### src/rtl/vend_pkg.sv
// Shared coin codes, coin values and FSM state encoding for the change dispenser.
package vend_pkg;

  localparam logic [1:0] COIN_10  = 2'd0;
  localparam logic [1:0] COIN_20  = 2'd1;
  localparam logic [1:0] COIN_50  = 2'd2;
  localparam logic [1:0] COIN_100 = 2'd3;

  localparam int unsigned VAL_10  = 10;
  localparam int unsigned VAL_20  = 20;
  localparam int unsigned VAL_50  = 50;
  localparam int unsigned VAL_100 = 100;

  localparam int unsigned VEND_MAX_AMT = 250;

  typedef enum logic [2:0] {
    S_IDLE,
    S_SELECT,
    S_ISSUE,
    S_DONE,
    S_ERR
  } state_e;

  function automatic int unsigned coin_value(input logic [1:0] code);
    case (code)
      COIN_10: return VAL_10;
      COIN_20: return VAL_20;
      COIN_50: return VAL_50;
      default: return VAL_100;
    endcase
  endfunction

endpackage

### src/rtl/coin_select.sv
// Greedy coin picker: largest denomination not above rem whose stock is available.
module coin_select
  import vend_pkg::*;
#(
  parameter int AMT_W = 8
) (
  input  logic [AMT_W-1:0] rem,
  input  logic [3:0]       stock_ok,
  output logic [1:0]       code,
  output logic             found
);

  logic [31:0] rem_w;
  assign rem_w = 32'(rem);

  always_comb begin
    code  = COIN_10;
    found = 1'b0;
    // Scan upward so the last eligible (largest) coin wins.
    for (int i = 0; i < 4; i++) begin
      if (stock_ok[i] && rem_w >= coin_value(2'(i))) begin
        code  = 2'(i);
        found = 1'b1;
      end
    end
  end

endmodule

### src/rtl/change_dispenser.sv
// Pays out a change amount one coin per hopper handshake, greedy 100/50/20/10.
// Optional per-denomination stock tracking is enabled by defining CHANGE_STOCK_EN.
module change_dispenser
  import vend_pkg::*;
#(
  parameter int AMT_W      = 8,
  parameter int STOCK_W    = 6,
  parameter int STOCK_INIT = 20
) (
  input  logic             clock,
  input  logic             reset,
  input  logic             start,
  input  logic [AMT_W-1:0] change_in,
  input  logic             coin_ack,
  input  logic             refill,
  output logic             coin_valid,
  output logic [1:0]       coin_code,
  output logic             busy,
  output logic             done,
  output logic             error,
  output logic [4:0]       coin_count
);

  state_e           state;
  logic [AMT_W-1:0] rem;
  logic [AMT_W-1:0] rem_next;
  logic [3:0]       stock_ok;
  logic [1:0]       sel_code;
  logic             sel_found;

  coin_select #(.AMT_W(AMT_W)) u_sel (
    .rem      (rem),
    .stock_ok (stock_ok),
    .code     (sel_code),
    .found    (sel_found)
  );

  // SELECT only picks coins no larger than rem, so this cannot underflow.
  assign rem_next = rem - AMT_W'(coin_value(coin_code));

`ifdef CHANGE_STOCK_EN
  logic [3:0][STOCK_W-1:0] stock;

  always_comb begin
    stock_ok = '0;
    for (int i = 0; i < 4; i++) stock_ok[i] = (stock[i] != '0);
  end

  // Refill takes priority over a coincident ack.
  always_ff @(posedge clock or posedge reset) begin
    if (reset) begin
      stock <= {4{STOCK_W'(STOCK_INIT)}};
    end else if (refill) begin
      stock <= {4{STOCK_W'(STOCK_INIT)}};
    end else if (state == S_ISSUE && coin_ack) begin
      stock[coin_code] <= stock[coin_code] - STOCK_W'(1);
    end
  end
`else
  logic unused_cfg;
  assign stock_ok   = 4'hF;
  assign unused_cfg = ^{refill, 32'(STOCK_W), 32'(STOCK_INIT)};
`endif

  always_ff @(posedge clock or posedge reset) begin
    if (reset) begin
      state      <= S_IDLE;
      rem        <= '0;
      coin_valid <= 1'b0;
      coin_code  <= COIN_10;
      busy       <= 1'b0;
      done       <= 1'b0;
      error      <= 1'b0;
      coin_count <= '0;
    end else begin
      done  <= 1'b0;
      error <= 1'b0;
      case (state)
        S_IDLE: begin
          if (start) begin
            busy       <= 1'b1;
            coin_count <= '0;
            if ((change_in % AMT_W'(10)) != '0) begin
              error <= 1'b1;
              state <= S_ERR;
            end else if (change_in == '0) begin
              done  <= 1'b1;
              state <= S_DONE;
            end else begin
              rem   <= change_in;
              state <= S_SELECT;
            end
          end
        end
        S_SELECT: begin
          if (sel_found) begin
            coin_code  <= sel_code;
            coin_valid <= 1'b1;
            state      <= S_ISSUE;
          end else begin
            error <= 1'b1;
            state <= S_ERR;
          end
        end
        S_ISSUE: begin
          if (coin_ack) begin
            coin_valid <= 1'b0;
            rem        <= rem_next;
            coin_count <= coin_count + 5'd1;
            if (rem_next == '0) begin
              done  <= 1'b1;
              state <= S_DONE;
            end else begin
              state <= S_SELECT;
            end
          end
        end
        S_DONE: begin
          busy  <= 1'b0;
          state <= S_IDLE;
        end
        S_ERR: begin
          busy  <= 1'b0;
          rem   <= '0;
          state <= S_IDLE;
        end
        default: state <= S_IDLE;
      endcase
    end
  end

endmodule
### config.mk
export PLATFORM = ihp-sg13g2
export DESIGN_NAME = change_dispenser
export DESIGN_NICKNAME = d
export VERILOG_FILES = /design/src/rtl/vend_pkg.sv /design/src/rtl/coin_select.sv /design/src/rtl/change_dispenser.sv
export SDC_FILE = /design/constraint.sdc
export NUM_CORES = 1
export LEC_CHECK = 0
export ABC_AREA = 1
export BUFFER_PORTS_ARGS = -buffer_cell sg13g2_buf_2
export CORE_ASPECT_RATIO = 1.25
export CORE_UTILIZATION = 38
export DETAILED_ROUTE_END_ITERATION = 7
export PLACE_DENSITY_LB_ADDON = 0.1
export SLEW_MARGIN = 0
export SYNTH_ARGS = -nofsm -noshare
export SYNTH_HDL_FRONTEND = slang
export SYNTH_SLANG_ARGS = --single-unit
### constraint.sdc
create_clock -name clock -period 4.2 [get_ports clock]
set_input_delay 1.05 -clock clock [delete_from_list [all_inputs] [get_ports clock]]
set_output_delay 1.05 -clock clock [all_outputs]
set_load 0.02 [all_outputs]
==> results of run 1 <==
-- cell usage after synthesis (all sizes together) --
| library cell | number | share of area [%] |
|---|---|---|
| nand2 | 66 | 17 |
| inv | 34 | 6.9 |
| nor2 | 26 | 6.7 |
| dfrbpq | 22 | 38 |
| o21ai | 17 | 5.4 |
| a21oi | 12 | 3.8 |
| nand3 | 11 | 3.5 |
| nand4 | 10 | 3.8 |
| nor3 | 8 | 2.5 |
| xnor2 | 8 | 4.0 |
| a22oi | 5 | 1.9 |
| nand3b | 4 | 1.8 |
| nand2b | 3 | 1.1 |
| nor2b | 3 | 0.95 |
| nor4 | 2 | 0.76 |
| xor2 | 2 | 1.0 |
| a221oi | 1 | 0.51 |
| and2 | 1 | 0.32 |
| and3 | 1 | 0.44 |
| buf | 1 | 0.32 |
-- logic make-up (layout without fill, tap and decap cells) --
group	count (synthesis)	in the layout	synth area share, %
buffers and inverters	35	68	7.20
and+or+nand+nor	135	135	38.7
xor gates and xnor gates	10	10	5.05
DFF	22	22	37.5
AOI/OAI and AO/OA	35	35	11.6
-- sequential cells by signal, summed over array words and instances, names as in the netlist --
register	cells
rem	8
coin_count	5
state	3
coin_code	2
busy	1
coin_valid	1
done	1
error	1
-- stage by stage --
stage / worst slack, ns / hold slack [ns] / instances / utilization (%)
after floorplan: 1.95 / 0.261 / 237 / -
final: 1.69 / 0.291 / 270 / 43.6
after global placement: 1.50 / 0.280 / 263 / 42.4
after CTS: 1.69 / 0.296 / 270 / 43.6
after detailed placement: 1.47 / 0.283 / 263 / 42.4
after global routing: 1.47 / 0.308 / 270 / 43.6
-- path summary, 6_finish.rpt --
| path | start | end | slack [ns] | cells after the start |
|---|---|---|---|---|
| setup / recovery | change_in[7] | rem[3] | 1.69 | 18 |
| setup reg to reg | coin_code[0] | state[1] | 2.65 | 13 |
| hold reg to reg | coin_valid | coin_valid | 0.29 | 2 |
| max in group asynchronous | reset | rem[3] | 2.66 | 3 |
| min in group asynchronous | reset | state[1] | 1.22 | 2 |
| hold / removal | coin_valid | coin_valid | 0.29 | 2 |
-- power by group through the flow --
stage | combinational [mW] | clock [mW] | sequential, mW
6_report | 0.385 | 0.0940 | 0.429
3_5_place_dp | 0.384 | 0 | 0.434
4_1_cts | 0.388 | 0.101 | 0.430
2_1_floorplan | 0.274 | 0 | 0.438
3_3_place_gp | 0.385 | 0 | 0.434
5_1_grt | 0.438 | 0.108 | 0.438
-- worst min-delay path, stage by stage, from the launching register on --
cell and delay, ns:
dfrbpq_1 0.18, inv_1 0.03, a22oi_1 0.05
-- routing by layer --
metal	track usage (%)	share of wire, %	up-vias
Metal1	-	-	856
Metal2	14.2	56	677
Metal3	8.09	42	18
Metal4	0	2.5	0
Metal5	0	0	-
-- area by class of cell --
type / instances / area, um^2
flip-flops and latches: 22 / 1080
fillers: 492 / 4120
clock buffers: 5 / 72.6
repair buffers: 27 / 236
inverters: 34 / 198
multi-input cells: 180 / 1590
clock inverters: 2 / 10.9
-- cells in the final DEF, fill, tap and decap left out, types with 5 or more instances in the layout --
cell type,netlist,final
dfrbpq_1,22,22
nand3_1,11,11
nor3_1,8,8
nor2_1,25,25
xnor2_1,8,8
buf_4,0,5
buf_2,1,22
buf_1,0,5
inv_1,31,33
nand4_1,10,10
a21oi_1,12,12
a22oi_1,5,5
nand2_1,65,65
o21ai_1,17,17
==> impl_metrics.py, run 1 <==
metrics = {
    "global_routing": {
        "grt_pass1_vias": 1529,
        "antenna_found_initial": 0,
        "grt_pass1_wl_um": 8840,
        "grt_overflow": 0,
        "track_usage_pct": 5.40,
        "grt_max_degree": 9,
    },
    "worst_setup_path": {
        "crit_top_cell": "nand2_1",
        "crit_arrival_ns": 2.58,
        "crit_fanout": 7,
        "crit_chain": "buf_2, inv_4, nor2_2, inv_2, nand2_1, nand3_1, nand2_1, nand2_2, nand3_1, nand3_1, nand2_1, nand2_1, nand2_1, nand3_1, nand2_1, nand3_1, nand2_1, nand2_1",
        "start_kind": "input pin",
        "crit_path_max_incr_delay_ns": 0.29,
        "critPathBufInv": 3,
        "cp.required_ns": 4.28,
        "critPathSlowestCell": "nand3_1",
        "end_kind": "flop",
        "critPathTopFamily": "simple AND/OR/NAND/NOR gates",
        "worstSetupPathType": "in -> reg",
    },
    "power_and_ir_drop": {
        "internal_power_mw": 0.570,
        "p_sw_mw": 0.338,
        "seqPwrFrac_pct": 47.3,
        "p_comb_share_pct": 42.4,
        "power.total_mw": 0.908,
        "p_per_area_nw_per_um2": 285,
        "vdd_drop_max_uv": 4110,
        "p_sw_share_pct": 37.3,
        "pwr-share-clk_pct": 10.3,
        "p_leak_nw": 264,
    },
    "timing": {
        "rsz0062_at_grt": "no",
        "finalCritPeriodShare_pct": 59.7,
        "period_minus_slack_ns": 2.51,
        "slew_viol_final": 0,
        "tns_ns": 0,
        "maxSlewHeadroom_pct": 84.5,
        "final_hold_viol_count": 0,
        "fin_skew_ns": 0.00412,
        "tightest_slew_ns": 0.388,
        "fmax_ghz": 0.399,
        "setup_viol": 0,
        "fanout_violations": 0,
    },
    "synthesis": {
        "avgSynthCellArea_um2": 12.1,
        "synth.net_count": 250,
        "synthCells": 237,
        "synth_area_um2": 2870,
        "seq_area_frac_synth_pct": 37.5,
        "ys_ff_latch": 22,
        "ys_warn_count": 1,
        "ys_types": 25,
    },
    "floorplan": {
        "die_w_um": 113,
        "placementRows": 25,
        "die_area_um2": 14900,
        "io_pins": 24,
        "nWellTaps": 0,
        "initial_core_util_pct": 39.3,
        "fp.dieH_um": 132,
        "core_um2": 7300,
    },
    "finish": {
        "diodes": 0,
        "fin_area_um2": 3180,
        "syn2layout_area_growth_pct": 10.8,
        "finalNetCount": 283,
        "drive_above_1_share_pct": 12.2,
    },
    "routing": {
        "totalWireLength_um": 5440,
        "route.detailed.drc": 0,
        "route.metal3.wl_um": 2280,
        "ant_nets": 0,
        "via_per_inst": 5.74,
        "dr_total_vias": 1551,
        "first_pass_iters": 4,
        "wl_per_cell_um": 20.1,
        "wl_metal2_um": 3020,
        "wl_metal4_um": 134,
        "drtIter0Drc": 102,
    },
    "clocking": {
        "clk_pin_slew_worst_paths_ns": 0.04,
        "numCtsBuffers": 5,
        "cts_max_path_buffers": 2,
        "hold_buffers": 0,
        "root_buffer": "buf_4",
        "insertion_delay_ns": 0.19,
        "cts-resized-gates": 0,
        "cts.sinks": 22,
        "postCtsSetupBuffers": 0,
        "cts_tree": "built",
        "htree_levels": 2,
    },
    "placement": {
        "placed_area_um2": 3100,
        "routabilityCongestion": 0.466,
        "portBuffers": 22,
        "dpl.hpwl_um": 4390,
    },
    "min_path": {
        "min_path_type": "reg -> reg",
    },
    "run_status": {
        "outcome": "finished, final reports clean",
    },
    "run": {
        "cap_viol_max_count": 0,
    },
}
Power figures use the tool's default switching activity.
==> inputs of run 2 (changes only) <==
--- a/config.mk
+++ b/config.mk
@@ -5,7 +5,7 @@
 export SDC_FILE = /design/constraint.sdc
 export NUM_CORES = 1
 export LEC_CHECK = 0
-export ABC_AREA = 1
+export ABC_AREA = 0
 export BUFFER_PORTS_ARGS = -buffer_cell sg13g2_buf_2
 export CORE_ASPECT_RATIO = 1.25
 export CORE_UTILIZATION = 38
==> constraint.sdc (replaced) <==
create_clock -name clock -period 2.34 [get_ports clock]
set_input_delay 0.585 -clock clock [delete_from_list [all_inputs] [get_ports clock]]
set_output_delay 0.585 -clock clock [all_outputs]
set_load 0.02 [all_outputs]
==> run 2 against run 1 <==
Net effect: combinational power grew 110%; critical path depth decreased by 8; flip-flop and latch count unchanged; die area rose by 12%; global-route usage is 0.28 points higher; final cell count is 8.1% higher; worst hold slack got worse by 0.0049 ns; core utilization is 1.3 points lower; sequential share of layout area fell by 3.9 points; largest cell class unchanged; largest power group is now combinational cells.
==> impl_metrics.py, run 2 <==
metrics = {
    "run_status": {
        "outcome": "finished, final reports clean",
    },
    "clocking": {
        "postCtsSetupBuffers": 0,
        "htree_levels": 2,
        "cts_max_path_buffers": 2,
        "insertion_delay_ns": 0.20,
        "cts-resized-gates": 0,
        "cts_tree": "built",
        "root_buffer": "buf_4",
        "cts.sinks": 22,
        "hold_buffers": 0,
        "clk_pin_slew_worst_paths_ns": 0.05,
        "numCtsBuffers": 5,
    },
    "synthesis": {
        "ys_warn_count": 1,
        "seq_area_frac_synth_pct": 32.1,
        "avgSynthCellArea_um2": 13.0,
        "synthCells": 258,
        "synth_top_area_share_pct": 32.1,
        "synth_area_leaders": "dfrbpq_1 (32%), nor2_1 (7.8%), a21oi_1 (7.3%)",
        "ys_types": 32,
        "ys.flop_type": "dfrbpq_1",
        "synth_common_cells": "nor2_1 (36), a21oi_1 (27), o21ai_1 (26)",
        "yosys.area.top_type": "dfrbpq_1",
        "synth.most_common_cell": "nor2_1",
        "synth_area_um2": 3350,
        "ys_ff_latch": 22,
        "synth.net_count": 271,
    },
    "finish": {
        "final_cells": 292,
        "drive_above_1_share_pct": 10.6,
        "reg_top3": "rem x8, coin_count x5, state x3",
        "largest_register": "rem",
        "mostFrequentLayoutCells": "nor2_1 (36), a21oi_1 (27), o21ai_1 (26)",
        "finalNetCount": 305,
        "fillers": 574,
        "syn2layout_area_growth_pct": 7.41,
        "diodes": 0,
        "largest_register_ffs": 8,
        "final_common_cell": "nor2_1",
    },
    "worst_setup_path": {
        "crit_path_max_incr_delay_ns": 0.22,
        "critPathTopFamily": "simple AND/OR/NAND/NOR gates",
        "end_kind": "flop",
        "cp.required_ns": 2.40,
        "r2r_slack_ns": 0.67,
        "reg2reg_from": "rem[4]",
        "timing.rr.end": "done",
        "critPathBufInv": 2,
        "crit_arrival_ns": 1.86,
        "cp_num_cells": 10,
        "critPathSlowestCell": "nand4_1",
        "crit_start": "change_in[7]",
        "crit_fanout": 6,
        "start_kind": "input pin",
        "crit_chain": "buf_2, buf_1, nand2b_1, a21oi_1, o21ai_1, a22oi_1, nand4_1, a21oi_2, or4_1, nand4_1",
        "worstSetupPathType": "in -> reg",
        "reg2reg_depth": 8,
        "endpoint": "rem[6]",
        "crit_top_cell": "nand4_1",
    },
    "timing": {
        "tightest_slew_ns": 0.376,
        "rsz0062_at_grt": "no",
        "period_minus_slack_ns": 1.80,
        "maxSlewHeadroom_pct": 85.0,
        "fmax_ghz": 0.557,
        "slew_viol_final": 0,
        "tns_ns": 0,
        "setup_viol": 0,
        "finalCritPeriodShare_pct": 76.7,
        "fin_ws_ns": 0.545,
        "final_hold_viol_count": 0,
        "fin_skew_ns": 0.00964,
        "fanout_violations": 0,
    },
    "global_routing": {
        "grt_max_degree": 9,
        "antenna_found_initial": 0,
        "grt_overflow": 0,
        "grt_pass1_vias": 1820,
        "track_usage_pct": 5.68,
        "grt_pass1_wl_um": 10800,
    },
    "power_and_ir_drop": {
        "vdd_drop_max_uv": 6200,
        "seqPwrFrac_pct": 43.0,
        "p_sw_share_pct": 37.5,
        "p_sw_mw": 0.638,
        "p_per_area_nw_per_um2": 472,
        "pwr-share-clk_pct": 9.9,
        "p_leak_nw": 314,
        "p_comb_share_pct": 47.1,
        "internal_power_mw": 1.06,
    },
    "floorplan": {
        "fp.dieH_um": 140,
        "io_pins": 24,
        "initial_core_util_pct": 39.3,
        "nWellTaps": 0,
        "core_um2": 8520,
        "die_area_um2": 16700,
        "placementRows": 27,
        "die_w_um": 119,
    },
    "routing": {
        "dr_total_vias": 1849,
        "via_per_inst": 6.33,
        "drtIter0Drc": 130,
        "totalWireLength_um": 6600,
        "route.detailed.drc": 0,
        "ant_nets": 0,
        "wl_per_cell_um": 22.6,
        "first_pass_iters": 4,
    },
    "min_path": {
        "min_path_type": "reg -> reg",
    },
    "placement": {
        "portBuffers": 22,
        "dpl.hpwl_um": 5240,
        "place_ws_ns": 0.340,
        "routabilityCongestion": 0.485,
        "dp_cells": 285,
    },
    "run": {
        "cap_viol_max_count": 0,
    },
}
run 2: area by class of cell:
class,count,area [um^2],share of cell area (%)
flip-flops and latches,22,1080,29.9
repair buffers,44,359,9.97
clock buffers,5,72.6,2.02
multi-input cells,205,2000,55.7
clock inverters,2,10.9,0.302
inverters,14,76.2,2.12
run 2: layer usage:
layer	vias to the layer above	GRT usage [%]	routed length, um
Metal2	838	15.0	3650
Metal5	-	0	0
Metal4	0	0	130
Metal3	37	8.52	2820
Metal1	974	-	-
run 2: metrics by stage:
| stage | cell area (um^2) | hold slack [ns] | total power, mW | util (%) |
|---|---|---|---|---|
| after floorplan | 3350 | 0.255 | 1.35 | - |
| after global placement | 3520 | 0.276 | 1.54 | 41.3 |
| after detailed placement | 3520 | 0.274 | 1.54 | 41.3 |
| after CTS | 3600 | 0.288 | 1.71 | 42.3 |
| after global routing | 3600 | 0.306 | 1.83 | 42.3 |
| final | 3600 | 0.286 | 1.70 | 42.3 |
run 2: cell families (layout without fill, tap and decap cells):
family	Yosys count	in the layout	synth area share (%)
buf+inv	31	65	8.06
flops	22	22	32.1
compound gates	76	76	23.1
simple gates	112	112	29.0
xor+xnor	14	14	6.06
mux	3	3	1.68
run 2: how the worst min path moves through the flow:
stage                      start      to  depth (start not counted)
after global placement    rem[0]  rem[0]                          1
final                     rem[0]  rem[0]                          1
after detailed placement  rem[0]  rem[0]                          1
after global routing      rem[0]  rem[0]                          1
after CTS                 rem[0]  rem[0]                          1
after floorplan           rem[0]  rem[0]                          1
run 2: power groups by stage:
| stage | combinational (mW) | sequential, mW | clock, mW |
|---|---|---|---|
| 4_1_cts | 0.806 | 0.734 | 0.175 |
| 3_3_place_gp | 0.805 | 0.739 | 0 |
| 3_5_place_dp | 0.801 | 0.740 | 0 |
| 2_1_floorplan | 0.639 | 0.714 | 0 |
| 5_1_grt | 0.897 | 0.748 | 0.189 |
| 6_report | 0.800 | 0.732 | 0.169 |
run 2: worst reg2reg max path: stages (launching register included):
cell,delay [ns]
dfrbpq_1,0.23
buf_1,0.19
mux2_1,0.20
a221oi_1,0.13
o21ai_1,0.17
xnor2_1,0.11
nand3_1,0.13
nor4_1,0.25
a21o_1,0.16
